`config.mk`:
```
export PLATFORM = asap7
export DESIGN_NAME = ifu_inst_issue
export DESIGN_NICKNAME = d
export VERILOG_FILES = /design/src/rtl/ifu_inst_issue.sv
export SDC_FILE = /design/constraint.sdc
export NUM_CORES = 1
export LEC_CHECK = 0
export BUFFER_PORTS_ARGS = -buffer_cell BUFx2_ASAP7_75t_R
export CORE_ASPECT_RATIO = 1.75
export CORE_UTILIZATION = 50
export CORNER = BC
export DETAILED_ROUTE_END_ITERATION = 10
export GPL_ROUTABILITY_DRIVEN = 0
export PLACE_DENSITY = 0.73
export SYNTH_ARGS = -nofsm -noshare
export SYNTH_HDL_FRONTEND = slang
export SYNTH_SLANG_ARGS = --single-unit
```
`constraint.sdc`:
```
# times in ps, capacitances in fF
create_clock -name clk -period 539 [get_ports clk]
set_clock_uncertainty 10 [all_clocks]
set_input_delay 26.95 -clock clk [delete_from_list [all_inputs] [get_ports clk]]
set_output_delay 26.95 -clock clk [all_outputs]
set_load 2 [all_outputs]
```
`src/rtl/ifu_inst_issue.sv`:
```
// Fetch-side issue stage: queues I-cache packets and issues up to two in-order
// instructions per cycle. Optional macro IFU_CROSS_PKT_PAIR_EN pairs i1 across packets.
module ifu_inst_issue #(
  parameter int unsigned PC_W      = 64,
  parameter int unsigned INST_W    = 32,
  parameter int unsigned PKT_DEPTH = 2
) (
  input  logic                clk,
  input  logic                rst_n,
  input  logic                ifu_flush,
  input  logic                ic_pkt_valid,
  output logic                ic_pkt_ready,
  input  logic [PC_W-1:0]     ic_pkt_pc,
  input  logic [4*INST_W-1:0] ic_pkt_data,
  input  logic [1:0]          ic_pkt_start,
  input  logic [1:0]          ic_pkt_end,
  input  logic                deu_ib2_val,
  input  logic                deu_ib3_val,
  output logic                ifu_i0_valid,
  output logic [PC_W-1:0]     ifu_i0_pc,
  output logic [INST_W-1:0]   ifu_i0_inst,
  output logic                ifu_i1_valid,
  output logic [PC_W-1:0]     ifu_i1_pc,
  output logic [INST_W-1:0]   ifu_i1_inst
);

  localparam int unsigned PtrW = $clog2(PKT_DEPTH);
  localparam int unsigned CntW = PtrW + 1;

  logic [PC_W-1:0]     pc_q   [PKT_DEPTH];
  logic [4*INST_W-1:0] data_q [PKT_DEPTH];
  logic [1:0]          slot_q [PKT_DEPTH];
  logic [1:0]          end_q  [PKT_DEPTH];
  logic [PtrW-1:0]     rd_ptr_q, wr_ptr_q;
  logic [CntW-1:0]     count_q;

  logic                push;
  logic [1:0]          budget;
  logic                head_valid;
  logic [1:0]          head_slot, head_end, head_slot_new;
  logic                can0, can1_head, can1_cross;
  logic                pop_head, pop_next;
  logic [1:0]          num_pop;
  logic [1:0]          i1_slot;
  logic [PC_W-1:0]     i1_base;
  logic [4*INST_W-1:0] i1_data;

`ifdef IFU_CROSS_PKT_PAIR_EN
  logic [PtrW-1:0] nxt_ptr;
  assign nxt_ptr = rd_ptr_q + PtrW'(1);
`endif

  assign ic_pkt_ready = count_q < CntW'(PKT_DEPTH);
  // Inverted-range packets are consumed from the cache but never stored.
  assign push = ic_pkt_valid & ic_pkt_ready & ~ifu_flush & (ic_pkt_start <= ic_pkt_end);

  assign head_valid = count_q != '0;
  assign head_slot  = slot_q[rd_ptr_q];
  assign head_end   = end_q[rd_ptr_q];

  always_comb begin
    budget = 2'd2;
    if (deu_ib3_val)      budget = 2'd0;
    else if (deu_ib2_val) budget = 2'd1;
  end

  assign can0      = head_valid & (budget != 2'd0) & ~ifu_flush;
  assign can1_head = can0 & (budget == 2'd2) & (head_slot < head_end);
`ifdef IFU_CROSS_PKT_PAIR_EN
  assign can1_cross = can0 & (budget == 2'd2) & (head_slot == head_end) &
                      (count_q >= CntW'(2));
`else
  assign can1_cross = 1'b0;
`endif

  always_comb begin
    i1_slot = 2'(head_slot + 2'd1);
    i1_base = pc_q[rd_ptr_q];
    i1_data = data_q[rd_ptr_q];
`ifdef IFU_CROSS_PKT_PAIR_EN
    if (can1_cross) begin
      i1_slot = slot_q[nxt_ptr];
      i1_base = pc_q[nxt_ptr];
      i1_data = data_q[nxt_ptr];
    end
`endif
  end

  always_comb begin
    ifu_i0_valid = can0;
    ifu_i0_pc    = '0;
    ifu_i0_inst  = '0;
    ifu_i1_valid = can1_head | can1_cross;
    ifu_i1_pc    = '0;
    ifu_i1_inst  = '0;
    if (ifu_i0_valid) begin
      ifu_i0_pc   = pc_q[rd_ptr_q] + PC_W'({head_slot, 2'b00});
      ifu_i0_inst = data_q[rd_ptr_q][int'(head_slot)*INST_W +: INST_W];
    end
    if (ifu_i1_valid) begin
      ifu_i1_pc   = i1_base + PC_W'({i1_slot, 2'b00});
      ifu_i1_inst = i1_data[int'(i1_slot)*INST_W +: INST_W];
    end
  end

  always_comb begin
    head_slot_new = head_slot;
    pop_head      = 1'b0;
    pop_next      = 1'b0;
    if (can1_head) begin
      head_slot_new = 2'(head_slot + 2'd2);
      pop_head      = 2'(head_slot + 2'd1) == head_end;
    end else if (can0) begin
      head_slot_new = 2'(head_slot + 2'd1);
      pop_head      = head_slot == head_end;
    end
`ifdef IFU_CROSS_PKT_PAIR_EN
    if (can1_cross) pop_next = slot_q[nxt_ptr] == end_q[nxt_ptr];
`endif
    num_pop = {1'b0, pop_head} + {1'b0, pop_next};
  end

  always_ff @(posedge clk or negedge rst_n) begin
    if (!rst_n) begin
      rd_ptr_q <= '0;
      wr_ptr_q <= '0;
      count_q  <= '0;
      for (int i = 0; i < int'(PKT_DEPTH); i++) begin
        pc_q[i]   <= '0;
        data_q[i] <= '0;
        slot_q[i] <= '0;
        end_q[i]  <= '0;
      end
    end else if (ifu_flush) begin
      rd_ptr_q <= '0;
      wr_ptr_q <= '0;
      count_q  <= '0;
    end else begin
      // wr_ptr never aliases a live head/next entry, so these writes cannot collide.
      if (push) begin
        pc_q[wr_ptr_q]   <= ic_pkt_pc;
        data_q[wr_ptr_q] <= ic_pkt_data;
        slot_q[wr_ptr_q] <= ic_pkt_start;
        end_q[wr_ptr_q]  <= ic_pkt_end;
      end
      if (can0) slot_q[rd_ptr_q] <= head_slot_new;
`ifdef IFU_CROSS_PKT_PAIR_EN
      if (can1_cross) slot_q[nxt_ptr] <= 2'(slot_q[nxt_ptr] + 2'd1);
`endif
      rd_ptr_q <= rd_ptr_q + PtrW'(num_pop);
      wr_ptr_q <= wr_ptr_q + PtrW'(push);
      count_q  <= count_q + CntW'(push) - CntW'(num_pop);
    end
  end

endmodule

```
==> results of run 1 <==
-- logic make-up (layout without fill, tap and decap cells) --
group | after synthesis | after routing | synth area share
AOI/OAI and AO/OA | 989 | 989 | 0.261
and+or+nand+nor | 1073 | 1073 | 0.254
buffers and inverters | 381 | 1564 | 0.0638
other | 1 | 396 | 0.000116
DFF | 396 | 396 | 0.397
xor gates and xnor gates | 53 | 53 | 0.0225
adders and majority gates | 2 | 2 | 0.000887
-- through the flow --
step                TNS [ps]  power (uW)
floorplan                  0        3320
global placement           0        3570
detailed placement         0        3580
CTS                        0        4640
global route               0        4850
finish                  -113        4730
-- synthesized netlist by cell type, types with 21 or more instances --
cell type	instances	area, um2
DFFASRHQNx1	396	150
AO22x1	25	3.28
OR5x1	21	2.45
OR4x1	43	4.39
OR2x2	55	4.81
OA21x2	137	14.0
OAI21x1	21	2.45
XOR2x2	24	3.85
NOR2x1	335	29.3
AOI21x1	22	2.57
BUFx2	215	15.7
NAND2x1	204	17.8
AND3x1	51	4.46
INVx1	153	6.69
OR3x1	98	8.57
XNOR2x2	28	4.49
AO21x1	576	50.4
AND2x2	241	21.1
OA211x2	176	20.5
-- worst paths after layout --
check	slack (ps)	depth (start not counted)	endpoint
max in group asynchronous	385	7	pc_q[86]
min reg2reg	38	2	end_q[0]
min	2	6	data_q[103]
max	-17	6	ifu_i1_inst[24]
max reg2reg	157	11	slot_q[3]
min in group asynchronous	7	5	data_q[51]
-- final cells by class --
cell class,count,share of cell area
repair buffers,1373,0.205
well taps,268,0.0157
clock inverters,10,0.00311
tie cells,396,0.0349
clock buffers,27,0.0152
inverters,154,0.0137
multi-input cells,2117,0.410
flip-flops and latches,396,0.302
-- report_power, final --
part,total (uW),switching (uW),internal [uW]
clock,831,417,414
combinational,2200,983,1210
sequential,1710,280,1430
total,4730,1680,3050
-- sequential cells by signal, summed over array words and instances (netlist names) --
signal,cells
data_q,256
pc_q,128
end_q,4
slot_q,4
count_q,2
rd_ptr_q,1
wr_ptr_q,1
-- routing by layer --
layer	track usage	wire length, um	vias to the layer above
M3	0.335	6090	2754
M7	0.00126	11	-
M2	0.295	3250	18399
M4	0.0323	1420	346
M5	0.0402	491	6
M1	-	-	12625
M6	0.0000725	0	4
-- worst max-delay path, cell delays in order (launching register included) --
cell	delay [ps]
DFFASRHQNx1	71
BUFx6f	34
BUFx6f	54
OA211x2	70
OR3x1	22
OA211x2	26
BUFx2	17
==> reports/results.txt, run 1 <==
Post-CTS Hold Buffers -> 760
Clock-pin slew of the registers on the worst-case setup and hold paths -> 20 ps
Initial DRT Pass Iterations -> 5
H-tree depth -> 1
Cts bufs inserted -> 21
Most frequent cells in the layout -> BUFx2, AO21x1, DFFASRHQNx1, TIEHIx1, NOR2x1
Cell Count, Final, Fillers Out -> 4741
Worst-Skew Late Latency -> 72 ps
Worst-margin pin slew -> 331 ps
Layout cell share with drive strength beyond 1 -> 0.467
CTS tree -> done
Via-to-Cell Ratio -> 7.20
Final setup violating endpoints -> 14
R2r startpoint -> rd_ptr_q
Startpoint Class -> register
LEAKAGE -> 0.267 uW
Yosys warns -> 1
Effective utilization at floorplan -> 0.504
Register Area -> 150 um2
Status -> complete, but fails checks
Hold Crit Class -> input port to register
Pwr dens -> 9530 mW/mm2
Post-synthesis area per instance -> 0.131 um2
Diodes inserted -> 0
Most common cell after layout, fill and taps aside -> BUFx2
Die H -> 38.4 um
Maximum vdd drop -> 6.48 mV
Slew Viols, Final -> 19
CTS sink count -> 396
Failing checks -> max-slew violations, negative setup slack
Final WS setup -> -17.0 ps
Fin crit share -> 1.03
PortBufs -> 396
Worst Path Required -> 502 ps
Placeable Area -> 750 um2
Synth unique cells -> 41
CTS max path bufs -> 3
Final std cell area, no fill -> 497 um2
Setup Buffers After CTS -> 0
Crit path kind -> register to output port
Largest net degree at the start of global routing -> 144
Die area -> 874 um2
I/O pin count -> 397
Routed wire length -> 11300 um
Vias in the first global route -> 30161
Crit path max fanout -> 143
GR Overflow Total -> 0
Iter 0 DRT Violations -> 944
Min-delay src -> ic_pkt_data[103]
Hold Worst Slack -> 2.31 ps
Multi-input gate area -> 204 um2
Cell Count Post-Placement -> 3760
Minimum clock period -> 556 ps
Most used flip-flop cell after synthesis -> DFFASRHQNx1
Max-cap viol count -> 0
Final ANT Viol Nets -> 0
Synth Cell Area -> 378 um2
Residual DRC -> 0
Row count -> 134
Layout area overhead -> 31.5%
Synth Register Bits -> 396
Root Driver -> BUFx8
Post-Place Setup Slack -> 113 ps
Asr flop ratio synth -> 1.00
Final core occ -> 0.662
Post-synthesis sequential area ratio -> 0.397
Maximum clock rate -> 1800 MHz
Die X -> 22.8 um
Vias -> 34134
Fin. Hold Viols -> 0
Global Route Usage Sum -> 0.146
First-pass GRT wire length -> 16200 um
CP arrival -> 519 ps
Placed Instance Area -> 419 um2
Nets -> 4662
DR WL/cell -> 2.38 um
Fill cell count -> 3849
Post-Syn Instances -> 2895
Crit. End Element -> output port
RSZ-0062 raised after global routing -> no
Slew HR -> -0.0332
Dpl hpwl -> 7460 um
Worst setup path start -> rd_ptr_q
Power figures use the tool's default switching activity.
==> run 2, diff against run 1 <==
Settings changed: ABC_AREA set to 1.
==> run 2 against run 1 <==
- the run ends with negative hold slack unresolved
- count of clock-buffer cells in the layout increased by 2
- sequential share of layout area is 0.93 points lower
- sequential cell count unchanged
- sequential power increased by 8%
- cell area is 3.2% higher
- global-route usage increased by 1.1 points
- clock power down 2%
- worst setup slack improved by 20 ps
- fmax is 3.7% higher
- first-iteration DRC count fell by 17%
- critical endpoint is now ifu_i1_pc[26]
==> reports/results.txt, run 2 <==
Status -> complete, but fails checks
Failing checks -> negative hold slack
GR Overflow Total -> 0
Post-CTS Hold Buffers -> 784
Synth Register Bits -> 396
Startpoint Class -> register
Maximum clock rate -> 1870 MHz
Largest net degree at the start of global routing -> 105
M3 usage -> 0.359
Minimum clock period -> 536 ps
Root Driver -> BUFx8
Asr flop ratio synth -> 1.00
Die area -> 880 um2
Worst-margin pin slew -> 259 ps
Placeable Area -> 752 um2
Crit path kind -> register to output port
Slew HR -> 0.190
Post-Place Setup Slack -> 91.5 ps
RR Endpoint -> slot_q[3]
Cts bufs inserted -> 21
Placed Instance Area -> 426 um2
Fin crit share -> 0.995
Fill cell count -> 3779
I/O pin count -> 397
Worst path slowest cell -> OAI21x1
CTS tree -> done
Hold Worst Slack -> -1.93 ps
Layout area overhead -> 34.6%
Synth Cell Area -> 381 um2
Synth unique cells -> 36
Hold Crit Class -> input port to async pin
First-pass GRT wire length -> 17400 um
Slew Viols, Final -> 0
Vias -> 34101
DR WL/cell -> 2.41 um
Iter 0 DRT Violations -> 779
Count leader, synth -> NOR2x1
Crit path max fanout -> 71
Die H -> 38.5 um
Worst path most repeated cell -> NOR2x1
Final WS setup -> 2.83 ps
Final ANT Viol Nets -> 0
Reg with most FFs -> data_q
Fin. Hold Viols -> 6
Effective utilization at floorplan -> 0.506
Global-route M2 utilization -> 0.303
PortBufs -> 396
Yosys warns -> 1
Top cells by area in the synthesized netlist -> DFFASRHQNx1, NOR2x1, AO21x1, NAND2x1, BUFx2
Most frequent cells in the layout -> BUFx2, NOR2x1, AO21x1
Layout cell share with drive strength beyond 1 -> 0.394
Via-to-Cell Ratio -> 6.84
Worst Path Required -> 502 ps
Post-Syn Instances -> 2952
Vias in the first global route -> 30426
Maximum vdd drop -> 6.30 mV
Reg2Reg Setup Slack -> 103 ps
CP arrival -> 499 ps
LEAKAGE -> 0.262 uW
R2r startpoint -> rd_ptr_q
Post-synthesis sequential area ratio -> 0.394
Row count -> 134
Final std cell area, no fill -> 513 um2
Diodes inserted -> 0
Synth top cells by count -> NOR2x1, AO21x1, DFFASRHQNx1, NAND2x1, INVx1
Gr busiest metal -> M3
Initial DRT Pass Iterations -> 4
Max FFs per register -> 256
Post-synthesis area per instance -> 0.129 um2
CTS sink count -> 396
Setup Buffers After CTS -> 0
H-tree depth -> 1
Die X -> 22.9 um
Synth area leader -> DFFASRHQNx1
Max-cap viol count -> 0
Max stage delay on crit path -> 58 ps
Buf+Inv Stages, Crit Path -> 2
Crit. End Element -> output port
Crit path max-delay family -> simple AND/OR/NAND/NOR gates
Nets -> 4904
Crit-path cells -> BUFx6f > OAI21x1 > NOR2x1 > NAND2x1 > NOR2x1 > NAND2x1 > NOR3x1 > XOR2x2 > NOR2x1 > BUFx2
Pwr dens -> 9860 mW/mm2
Share of the synthesized area in the top cell type -> 0.394
Total Neg Setup Slack -> 0 ps
CTS max path bufs -> 3
Reg2Reg Depth -> 13
Residual DRC -> 0
Worst-Skew Late Latency -> 75 ps
GR Layer Usage M4 -> 0.0355
Routed wire length -> 12000 um
Clock-pin slew of the registers on the worst-case setup and hold paths -> 20 ps
Global Route Usage Sum -> 0.157
Largest registers -> data_q (256), pc_q (128)
Most common cell after layout, fill and taps aside -> BUFx2
Dpl hpwl -> 8150 um
Final setup violating endpoints -> 0
Most used flip-flop cell after synthesis -> DFFASRHQNx1
==> run 2: kinds of logic (layout without fill, tap and decap cells) <==
group | Yosys count | after routing | share of synthesized area
buffers and inverters | 388 | 1757 | 0.0623
AOI/OAI and AO/OA | 909 | 909 | 0.233
xor gates and xnor gates | 26 | 26 | 0.0109
adders and majority gates | 1 | 1 | 0.000536
and+or+nand+nor | 1231 | 1231 | 0.299
other | 1 | 396 | 0.000115
DFF | 396 | 396 | 0.394
==> run 2: worst max path at each step <==
stage               depth (start not counted)             to  startpoint
floorplan                                  18  ifu_i0_pc[26]    rd_ptr_q
global placement                           13  ifu_i1_pc[31]    rd_ptr_q
detailed placement                         13  ifu_i1_pc[31]    rd_ptr_q
CTS                                        13  ifu_i1_pc[31]    rd_ptr_q
global route                               13  ifu_i1_pc[31]    rd_ptr_q
finish                                     10  ifu_i1_pc[26]    rd_ptr_q
==> run 2: metal layers <==
layer / routed length (um) / up-vias
M6: 0 / 6
M5: 633 / 6
M4: 1340 / 336
M1: - / 12681
M7: 27 / -
M2: 3400 / 18341
M3: 6620 / 2731
==> run 2: where the power goes <==
part           total (uW)  internal (uW)  leakage, uW  switching (uW)
logic                2390           1200        0.208            1190
clock network         816            403      0.00821             413
registers            1850           1540       0.0465             314
==> run 2: area by class of cell <==
type / count / area, um2 / share of cell area
clock buffer: 29 / 7.46 / 0.0146
tie: 396 / 17.3 / 0.0338
multi-input combinational: 2167 / 207 / 0.404
sequential: 396 / 150 / 0.293
timing repair buffer: 1512 / 112 / 0.219
inverter: 207 / 9.27 / 0.0181
clock inverter: 9 / 1.21 / 0.00236
tap: 268 / 7.81 / 0.0152
==> run 2: metrics by stage <==
step                      hold slack, ps  std cells   util  total power [uW]
after floorplan                   0.0465       3347      -              3550
after global placement              29.8       3878  0.566              3850
after detailed placement            30.1       3878  0.566              3860
after CTS                          -46.3       4700  0.654              4900
after global routing               -3.20       4984  0.682              5180
final                              -1.93       4984  0.682              5050
==> run 2: worst reg2reg max path: cells and delay by family, from the launching register on <==
family | cells | stage delay [ps]
simple gates | 6 | 157
buf+inv | 4 | 137
compound gates | 2 | 22
xor+xnor | 1 | 32
flops | 1 | 57
==> run 3, diff against run 2 <==
Settings changed: CAP_MARGIN set to 30, RECOVER_POWER set to 50.
==> run 3 against run 2 <==
- the flow finishes with violations (max-capacitance violations, max-slew violations)
- fmax rose by 0.38%
- sequential power barely moved
- cell count did not move
- cell area fell by 0.21%
- via count rose by 0.16%
- largest cell class unchanged
==> reports/results.txt, run 3 (same netlist as run 2, synthesis figures left out) <==
Status -> complete, but fails checks
Failing checks -> max-capacitance violations, max-slew violations
Residual DRC -> 0
Clk pwr share -> 0.161
Final ANT Viol Nets -> 0
Cts bufs inserted -> 21
Max stage delay on crit path -> 58 ps
PortBufs -> 396
Cell Count, Final, Fillers Out -> 4984
Sw power -> 1920 uW
Clock-pin slew of the registers on the worst-case setup and hold paths -> 24 ps
Most common cell after layout, fill and taps aside -> BUFx2
Worst-Skew Late Latency -> 74 ps
Minimum clock period -> 534 ps
Effective utilization at floorplan -> 0.506
Max-cap viol count -> 3
Vias in the first global route -> 30426
CTS tree -> done
Worst path slowest cell -> OAI21x1
Die X -> 22.9 um
Setup Buffers After CTS -> 0
Nets -> 4904
M3 usage -> 0.359
Slew HR -> -0.250
Net Sw Frac -> 0.379
Post-CTS Hold Buffers -> 784
Hold Crit Class -> input port to register
Dpl hpwl -> 8150 um
LEAKAGE -> 0.261 uW
Global-route M2 utilization -> 0.303
Diodes inserted -> 0
Cell Count Post-Placement -> 3878
First-pass GRT wire length -> 17400 um
Worst Path Required -> 502 ps
H-tree depth -> 1
Most frequent cells in the layout -> BUFx2, NOR2x1, AO21x1
Root Driver -> BUFx8
Maximum clock rate -> 1870 MHz
Worst path most repeated cell -> NOR2x1
Reg with most FFs -> data_q
Vias -> 34155
Fin crit share -> 0.991
Crit. End Element -> output port
Pwr dens -> 9880 mW/mm2
Gr busiest metal -> M3
I/O pin count -> 397
Die area -> 880 um2
Combinational Power Share -> 0.472
Largest net degree at the start of global routing -> 105
Sequential share of power -> 0.367
Max FFs per register -> 256
Layout cell share with drive strength beyond 1 -> 0.394
CTS sink count -> 396
Die H -> 38.5 um
Iter 0 DRT Violations -> 752
Crit path max fanout -> 71
DR WL/cell -> 2.42 um
Slew Viols, Final -> 268
Routed wire length -> 12000 um
Total Neg Setup Slack -> 0 ps
CP arrival -> 497 ps
P_int -> 3140 uW
Crit path max-delay family -> simple AND/OR/NAND/NOR gates
Largest registers -> data_q (256), pc_q (128)
Row count -> 134
Maximum vdd drop -> 6.28 mV
Buf+Inv Stages, Crit Path -> 2
GR Layer Usage M4 -> 0.0355
Layout area overhead -> 34.3%
Crit path kind -> register to output port
CTS max path bufs -> 3
GR Overflow Total -> 0
Placeable Area -> 752 um2
Crit-path cells -> BUFx6f > OAI21x1 > NOR2x1 > NAND2x1 > NOR2x1 > NAND2x1 > NOR3x1 > XOR2x2 > NOR2x1 > BUFx2
Initial DRT Pass Iterations -> 4
Final setup violating endpoints -> 0
Via-to-Cell Ratio -> 6.85
Fin. Hold Viols -> 0
Worst-margin pin slew -> 400 ps
Startpoint Class -> register
Tot Pwr -> 5050 uW
Global Route Usage Sum -> 0.157
-- run 3: power by group through the flow --
stage / Clock (uW) / Combinational (uW) / Sequential, uW
floorplan: 0 / 1720 / 1830
global placement: 0 / 1990 / 1860
detailed placement: 0 / 2000 / 1860
CTS: 815 / 2240 / 1840
global route: 841 / 2470 / 1870
finish: 815 / 2390 / 1850
-- run 3: area by class of cell --
class	instances	area, um2
sequential	396	150
tap	268	7.81
clock buffer	29	7.46
tie	396	17.3
inverter	207	9.27
clock inverter	9	1.21
timing repair buffer	1512	111
multi-input combinational	2167	207
fill	3797	241
-- run 3: final timing paths --
kind | to | slack, ps | depth (start not counted) | startpoint
setup / recovery | ifu_i1_pc[26] | 5 | 10 | rd_ptr_q
hold / removal | data_q[51] | 1 | 6 | ic_pkt_data[51]
setup reg to reg | data_q[24] | 75 | 8 | count_q[1]
hold reg to reg | slot_q[0] | 32 | 1 | slot_q[0]
max in group asynchronous | slot_q[2] | 349 | 5 | rst_n
min in group asynchronous | data_q[96] | 21 | 5 | rst_n
-- run 3: tightest hold or removal path, stage by stage --
cell and delay [ps]:
BUFx2 11, BUFx2 12, BUFx2 12, BUFx2 12, BUFx2 13, AO21x1 14
-- run 3: per-stage QoR --
step / setup slack (ps) / area, um2 / utilization / hold slack [ps]
2_1_floorplan: 136 / 398 / - / 0.0465
3_3_place_gp: 97.4 / 426 / 0.566 / 29.8
3_5_place_dp: 91.5 / 426 / 0.566 / 30.1
4_1_cts: 10.4 / 492 / 0.654 / -46.3
5_1_grt: -0.636 / 512 / 0.680 / 0.149
6_report: 4.88 / 512 / 0.680 / 1.21
-- run 3: metal layers --
metal,vias up,share of wire,wire length (um)
M4,333,0.11,1340
M3,2737,0.55,6630
M5,6,0.053,634
M6,6,0,0
M2,18392,0.28,3410
M1,12681,-,-
M7,-,0.0022,26
